$ cat src/rtl/keypad_pkg.sv
// Shared types and constants for the 4x4 keypad scanner:
// FSM state enum, key map, column drive helper, row priority helper.
package keypad_pkg;

   typedef enum logic [1:0] {
      SCAN,
      DEBOUNCE,
      HELD,
      RELEASE
   } state_t;

   // Column 0 driven low; the other columns follow by rotation.
   localparam logic [3:0] COL_RESET = 4'b1110;

   // KEYMAP[row][col] gives the hex code printed on the key.
   localparam logic [3:0] KEYMAP [4][4] = '{
      '{4'h1, 4'h2, 4'h3, 4'hA},
      '{4'h4, 4'h5, 4'h6, 4'hB},
      '{4'h7, 4'h8, 4'h9, 4'hC},
      '{4'hE, 4'h0, 4'hF, 4'hD}
   };

   // Rotating the reset pattern keeps exactly one column low for any c.
   function automatic logic [3:0] col_drive(input logic [1:0] c);
      logic [7:0] d;
      d = {COL_RESET, COL_RESET} << c;
      return d[7:4];
   endfunction

   // Lowest-index low row wins when several rows are low.
   function automatic logic [1:0] low_row(input logic [3:0] r);
      logic [1:0] idx;
      idx = 2'd3;
      if (!r[2]) idx = 2'd2;
      if (!r[1]) idx = 2'd1;
      if (!r[0]) idx = 2'd0;
      return idx;
   endfunction

endpackage

$ cat src/rtl/keypad_scanner_sync2.sv
// Parameterized-width two-flop synchronizer with synchronous reset.
// Ports: clk, reset, d (async input), q (synchronized output).
module sync2 #(
   parameter int               WIDTH     = 1,
   parameter logic [WIDTH-1:0] RESET_VAL = '1
) (
   input  logic             clk,
   input  logic             reset,
   input  logic [WIDTH-1:0] d,
   output logic [WIDTH-1:0] q
);

   logic [WIDTH-1:0] meta;

   always_ff @(posedge clk) begin
      if (reset) begin
         meta <= RESET_VAL;
         q    <= RESET_VAL;
      end else begin
         meta <= d;
         q    <= meta;
      end
   end

endmodule

$ cat src/rtl/keypad_scanner.sv
// 4x4 matrix keypad scanner with press/release debounce and two-digit
// history. Ports: clk, reset (sync, active-high), rows (active-low, async),
// cols (one-hot-low drive), key, key_valid (1-cycle strobe), s0/s1 digits.
module keypad_scanner
   import keypad_pkg::*;
#(
   parameter int SCAN_TICKS     = 1000,
   parameter int DEBOUNCE_TICKS = 50000
) (
   input  logic       clk,
   input  logic       reset,
   input  logic [3:0] rows,
   output logic [3:0] cols,
   output logic [3:0] key,
   output logic       key_valid,
   output logic [3:0] s0,
   output logic [3:0] s1
);

   localparam int MAX_TICKS =
      (SCAN_TICKS > DEBOUNCE_TICKS) ? SCAN_TICKS : DEBOUNCE_TICKS;
   localparam int CW = $clog2(MAX_TICKS) + 1;
   localparam logic [CW-1:0] SCAN_LAST = CW'(SCAN_TICKS - 1);
   localparam logic [CW-1:0] DEB_LAST  = CW'(DEBOUNCE_TICKS - 1);

   logic [3:0]    rows_s;
   state_t        state, next_state;
   logic [CW-1:0] cnt, cnt_next;
   logic [1:0]    col, col_next;
   logic [1:0]    row, row_next;
   logic          accept;
   logic          row_low;

   sync2 #(
      .WIDTH     (4),
      .RESET_VAL (4'b1111)
   ) u_sync (
      .clk   (clk),
      .reset (reset),
      .d     (rows),
      .q     (rows_s)
   );

   assign cols    = col_drive(col);
   assign row_low = ~rows_s[row];

   always_ff @(posedge clk) begin
      if (reset) begin
         state     <= SCAN;
         cnt       <= '0;
         col       <= 2'd0;
         row       <= 2'd0;
         key       <= 4'h0;
         key_valid <= 1'b0;
         s0        <= 4'h0;
         s1        <= 4'h0;
      end else begin
         state     <= next_state;
         cnt       <= cnt_next;
         col       <= col_next;
         row       <= row_next;
         key_valid <= accept;
         if (accept) begin
            key <= KEYMAP[row][col];
            s0  <= KEYMAP[row][col];
            s1  <= s0;
         end
      end
   end

   // Counter is cleared on every state change, so it only ever counts up
   // to its limit and never wraps.
   always_comb begin
      next_state = state;
      cnt_next   = cnt;
      col_next   = col;
      row_next   = row;
      accept     = 1'b0;
      unique case (state)
         SCAN: begin
            if (cnt == SCAN_LAST) begin
               cnt_next = '0;
               if (&rows_s) begin
                  col_next = col + 2'd1;
               end else begin
                  row_next   = low_row(rows_s);
                  next_state = DEBOUNCE;
               end
            end else begin
               cnt_next = cnt + CW'(1);
            end
         end
         DEBOUNCE: begin
            if (!row_low) begin
               next_state = SCAN;
               col_next   = col + 2'd1;
               cnt_next   = '0;
            end else if (cnt == DEB_LAST) begin
               next_state = HELD;
               cnt_next   = '0;
               accept     = 1'b1;
            end else begin
               cnt_next = cnt + CW'(1);
            end
         end
         HELD: begin
            if (!row_low) begin
               next_state = RELEASE;
               cnt_next   = '0;
            end
         end
         RELEASE: begin
            if (row_low) begin
               next_state = HELD;
               cnt_next   = '0;
            end else if (cnt == DEB_LAST) begin
               next_state = SCAN;
               col_next   = col + 2'd1;
               cnt_next   = '0;
            end else begin
               cnt_next = cnt + CW'(1);
            end
         end
         default: begin
            next_state = SCAN;
            cnt_next   = '0;
         end
      endcase
   end

endmodule

$ cat config.mk
export PLATFORM = asap7
export DESIGN_NAME = keypad_scanner
export DESIGN_NICKNAME = d
export VERILOG_FILES = /design/src/rtl/keypad_pkg.sv /design/src/rtl/keypad_scanner_sync2.sv /design/src/rtl/keypad_scanner.sv
export SDC_FILE = /design/constraint.sdc
export NUM_CORES = 1
export LEC_CHECK = 0
export BUFFER_PORTS_ARGS = -buffer_cell BUFx2_ASAP7_75t_R
export CAP_MARGIN = 20
export CORE_MARGIN = 3
export CORE_UTILIZATION = 53
export CORNER = TC
export DETAILED_ROUTE_END_ITERATION = 12
export MAX_ROUTING_LAYER = M5
export PLACE_DENSITY = 0.75
export SKIP_CTS_REPAIR_TIMING = 1
export SKIP_LAST_GASP = 1
export SYNTH_ARGS = -nofsm -noshare
export SYNTH_HDL_FRONTEND = slang
export SYNTH_SLANG_ARGS = --single-unit
$ cat constraint.sdc
# times in ps, capacitances in fF
create_clock -name clk -period 270 [get_ports clk]
set_input_delay 13.5 -clock clk [delete_from_list [all_inputs] [get_ports clk]]
set_output_delay 13.5 -clock clk [all_outputs]
set_load 5 [all_outputs]
Yosys cells after proc, flatten, opt, wreduce, memory -nomap -nowiden

Cells that the tools add are included.

Register bits: 40

Add/subtract/negate cells: 2
Order comparisons: 3
Eq/ne operators: 14
Shift operators: 1
Mux-type cells: 34
Bitwise gates (word level): 3
Reductions and logical operators: 6

Operator list:

| operator                                              | count |
|---|---|
| two-way mux 17 bit                                    | 5 |
| case mux 17 bit (4 select lines)                      | 1 |
| binary-select mux 16 bit (select 2 bit)               | 1 |
| two-way mux 16 bit                                    | 2 |
| two-way mux 2 bit                                     | 14 |
| adder 17 x 1 -> 17 bit, second input constant         | 1 |
| equality test 17 x 10 -> 1 bit, second input constant | 1 |
| equality test 17 x 16 -> 1 bit, second input constant | 1 |
| inequality test 2 bit, second input constant          | 7 |
| binary-select mux 4 bit (select 2 bit)                | 1 |
| two-way mux 4 bit                                     | 2 |
| case mux 2 bit (4 select lines)                       | 1 |
| left shift 8 x 2 -> 8 bit, first input constant       | 1 |
| >= comparator 3 bit, second input constant            | 2 |
| inequality test 3 bit, second input constant          | 2 |
| NOT 2 -> 3 bit                                        | 2 |
| case mux 2 bit (3 select lines)                       | 1 |
| AND reduction 6 bit                                   | 1 |
| two-way mux 1 bit                                     | 5 |
| AND reduction 5 bit                                   | 1 |
| equality test 2 bit, second input constant            | 2 |
| AND reduction 4 bit                                   | 1 |
| < comparator 2 x 3 -> 1 bit, second input constant    | 1 |
| AND reduction 3 bit                                   | 1 |
| other kinds (6)                                       | 6 |

Logic depth before layout (Yosys ltp)

Depth in word-level cells: 7
Depth in mapped cells: 10
Mapped depth without buffers: 6

By module

Synthesis repeated with hierarchy kept, for this count alone.

Cell total of the unflattened synthesis: 232
Area, all modules: 29.772 sq um

By module, submodules not included:

| module         | instances | cells each | area each (sq um) |
|---|---|---|---|
| keypad_scanner | 1         | 211        | 26.244 |
| sync2          | 1         | 21         | 3.528 |

Worst setup path after synthesis

No wires, ideal clock.

Path type: register -> register
Start point: reg row[1]
End point: reg cnt[15]
Arrival time: 293.0 ps
Required time: 251.2 ps
Path slack: -41.7 ps
Cell stages (with the launch flop): 10
Path buffers: 3
Path through: DFFHQNx1 -> INVx2 -> OA211x2 -> BUFx6f -> OR3x1 -> BUFx6f -> NAND2x2 -> OA21x2 -> BUFx12f -> AND3x4

Longest elaborated chain between the ends: 4
Elaborated cells on any way between the ends: 6
Classes of those cells: eq/ne: 1; mux: 5

Ends and longest elaborated chain:

| what                                        | RTL line                                    | text |
|---|---|---|
| start: declaration                          | keypad_scanner.sv:30                        | `logic [1:0] row, row_next;` |
| start signal: assignment                    | keypad_scanner.sv:61                        | `row <= row_next;` |
| binary-select mux 1 bit (select 2 bit) (*)  | keypad_scanner.sv:45                        | `assign row_low = ~rows_s[row];` |
| two-way mux 1 bit (implied by the code) (*) | keypad_scanner.sv:45                        |  |
| two-way mux 17 bit (on tied branches)       | keypad_scanner.sv:113, keypad_scanner.sv:94 |  |
| case mux 17 bit (4 select lines)            | keypad_scanner.sv:79                        | `unique case (state)` |
| end signal: assignment                      | keypad_scanner.sv:59                        | `cnt <= cnt_next;` |
| end: declaration                            | keypad_scanner.sv:28                        | `logic [CW-1:0] cnt, cnt_next;` |

Every way passes the cells marked *; elsewhere a longest branch is shown, timed or not. The select of a mux whose other input is x is not followed.
A chain may end at the register's enable or synchronous reset.

Final worst setup path

Start point: reg row[0]
End point: reg cnt[12]

Same word-level chain as after synthesis.

==> summary.txt <==
Power and ir drop
  – Lkg Pwr: 0.0414 µW
  – Cell Int Power: 246 µW
  – Comb pwr share: 7.6%
  – Maximum vdd ir drop: 3.00 mV
  – Clock power frac: 36.0%
  – NetSw: 68.8 µW
  – Switching share of power: 21.9%
  – Sequential Power Share: 56.4%
  – PwrDens: 8220 nW/µm²

Global routing
  – First-pass GRT wire length: 855 µm
  – Total Routing Usage GR: 4.59%
  – Vias in the first global route: 1928
  – Remaining global-route overflow: 0
  – Largest net degree at the start of global routing: 13

Clocking
  – CTS tree: done
  – CTS Buf Count: 5
  – Clock Latency Late Sink: 54 ps
  – Clk buf depth: 2
  – CTS sink count: 40
  – H-tree Lvls: 2
  – Clock Pin Slew Worst Setup and Hold Paths: 38 ps
  – Root Driver: BUFx2

Placement
  – HPWL after DPL: 419 µm
  – GPL Wtd Cong: 0.571
  – I/O Buffers: 22
  – Placed insts: 328

Final layout
  – Layout Utilization: 69.9%
  – Area delta synth->final: 27.2%
  – Commonest non-fill, non-tap cell in the layout: BUFx3
  – Area occupied by multi-input gates: 16.2 µm²
  – Finished Layout Cells: 353
  – Final net count: 304
  – Most frequent cells in the layout: BUFx3 (42), BUFx2 (40), DFFHQNx1 (40)
  – FF+latch area: 11.7 µm²
  – Fill cells: 260
  – N_diodes: 0
  – Share of cells above drive strength 1: 49.2%

STA
  – Max Slew Vio Count: 0
  – Max frequency: 3.43 GHz
  – Clock skew: 5.72 ps
  – Setup slack after layout: -21.3 ps
  – Setup TNS: -303 ps
  – Max_slew headroom: 82.0%
  – Setup Viol. Count Final: 27
  – WHS: 10.4 ps
  – Crit path time final: 291 ps
  – RSZ-0062 raised after global routing: true
  – Tcrit/Tclk final: 108%
  – Worst Tran Pin Value: 57.6 ps
  – Hold Violations, Final: 0

Yosys
  – Syn_area_per_cell: 0.134 µm²
  – Synth warnings: 1
  – Mapped Cells: 225
  – Syn Std Cell Area: 30.1 µm²
  – Synth Register Bits: 40
  – Distinct cells, synth: 35
  – Syn Nets: 231
  – Seq/Total Area, Yosys: 38.8%
  – Async set-reset flop share out of synthesis: 0%
  – Main synth FF type: DFFHQNx1

Worst setup path
  – Worst Setup Start Kind: flop
  – Worst EP arrival: 344 ps
  – Max incr delay on CP: 74 ps
  – Worst reg-to-reg setup slack: -21 ps
  – CP Cell Sequence: NAND2x1 > OA211x2 > OR3x1 > BUFx3 > AND3x2 > AO21x1 > OA211x2
  – CP max stage cell: DFFHQNx1
  – Cell repeated most along the worst path: OA211x2
  – Cells on worst reg2reg path: 7
  – Reg2Reg Capture Point: cnt[12]
  – Crit. End Element: flop
  – Worst Path Required: 323 ps
  – Worst path bufs/invs: 1
  – CP delay by family, top: compound AO/OA/AOI/OAI gates
  – RR Startpoint: row[0]
  – Worst-path fanout max: 6
  – CP Class: flop to flop

Route
  – Vias: 2088
  – M3 wire length: 244 µm
  – M4 WL: 46 µm
  – Final antenna-violating net count: 0
  – DR pass1 iterations: 2
  – WL per Instance: 1.51 µm
  – DRC viols: 0
  – DRT Wirelength: 532 µm
  – DRT iter0 DRCs: 77
  – Routed length on M2: 225 µm
  – Vias/cell: 5.92

Floorplan
  – Die area: 183 µm²
  – Initial core utilization: 55.0%
  – Die span in y: 13.5 µm
  – Num ports: 23
  – Rows: 27
  – Die width: 13.5 µm
  – Core Region: 54.7 µm²

Run status
  – Failing checks: negative setup slack
  – Status: complete, but fails checks

Worst hold path
  – Endpoint, Worst Hold: col[0]
  – Hold Path Origin: reset
  – Hold Path Depth: 4
  – Hold Path Class: primary input to flop

Run
  – Max Cap Viol: 0
flip-flops by register name (all words and copies together), names as in the netlist:
register     count
cnt             17
s0               4
s1               4
u_sync.meta      4
u_sync.q         4
col              2
row              2
state            2
key_valid        1
layer usage:
metal | part of all wire [%] | track usage (%) | up-vias
M7 | 0 | - | -
M6 | 0 | - | 0
M5 | 2.8 | 1.29 | 0
M4 | 8.6 | 1.31 | 13
M3 | 46 | 6.61 | 80
M2 | 42 | 7.93 | 1092
M1 | - | - | 903
synth_stat cells (all sizes together) (3+ instances only):
cell type,number,area share (%)
DFFHQN,40,39
BUF,14,5.0
INV,33,4.8
AO21,12,3.5
OA211,9,3.5
AND5,6,2.3
OA21,8,2.7
NOR2,6,1.7
OR4,3,1.0
OAI21,5,1.9
OR3,7,2.0
AND4,4,1.4
NAND2,19,5.9
OAI22,8,3.9
OR2,7,2.0
AND3,17,5.8
AND2,10,4.3
XNOR2,8,4.3
how the worst max path moves through the flow:
stage | slack (ps) | start | endpoint | cells past startpoint
after CTS | -26 | row[0] | cnt[10] | 7
after floorplan | -36 | row[1] | cnt[15] | 9
after global placement | -14 | row[0] | cnt[16] | 7
after detailed placement | -18 | row[0] | cnt[16] | 7
after global routing | -30 | row[0] | cnt[16] | 7
final | -21 | row[0] | cnt[12] | 7
worst reg2reg max path, delay by kind of cell (launching register included):
| family | cells | stage delay (ps) |
|---|---|---|
| AOI/OAI and AO/OA | 3 | 106 |
| buffers and inverters | 1 | 31 |
| DFF | 1 | 74 |
| and+or+nand+nor | 3 | 79 |
power groups by stage:
stage	logic, µW	registers (µW)	clock network (µW)
after floorplan	15.0	186	0
after global placement	19.8	185	0
after detailed placement	19.9	185	0
after CTS	20.0	177	114
after global routing	25.0	178	119
final	23.8	177	113
cell families after synthesis:
logic type             after synthesis  synth area share, %
AO/OA/AOI/OAI                       48                 19.1
XOR/XNOR                             9                 4.80
buffers and inverters               47                 9.89
flip-flops                          40                 38.8
AND/OR/NAND/NOR                     81                 27.4
area by class of cell:
type,count,area share (%)
Clock buffer,8,2.32
Inverter,33,3.81
Multi-Input combinational cell,139,42.2
Sequential cell,40,30.5
Tap cell,54,4.12
Timing Repair Buffer,79,17.0
through the flow:
| step | power [µW] | area (µm²) | worst slack [ps] |
|---|---|---|---|
| 2_1_floorplan | 201 | 30.4 | -35.5 |
| 3_3_place_gp | 205 | 35.7 | -13.5 |
| 3_5_place_dp | 205 | 35.7 | -18.3 |
| 4_1_cts | 312 | 36.6 | -25.6 |
| 5_1_grt | 321 | 38.3 | -30.1 |
| 6_report | 315 | 38.3 | -21.3 |
Note: power is estimated with default switching activity, not from simulation.
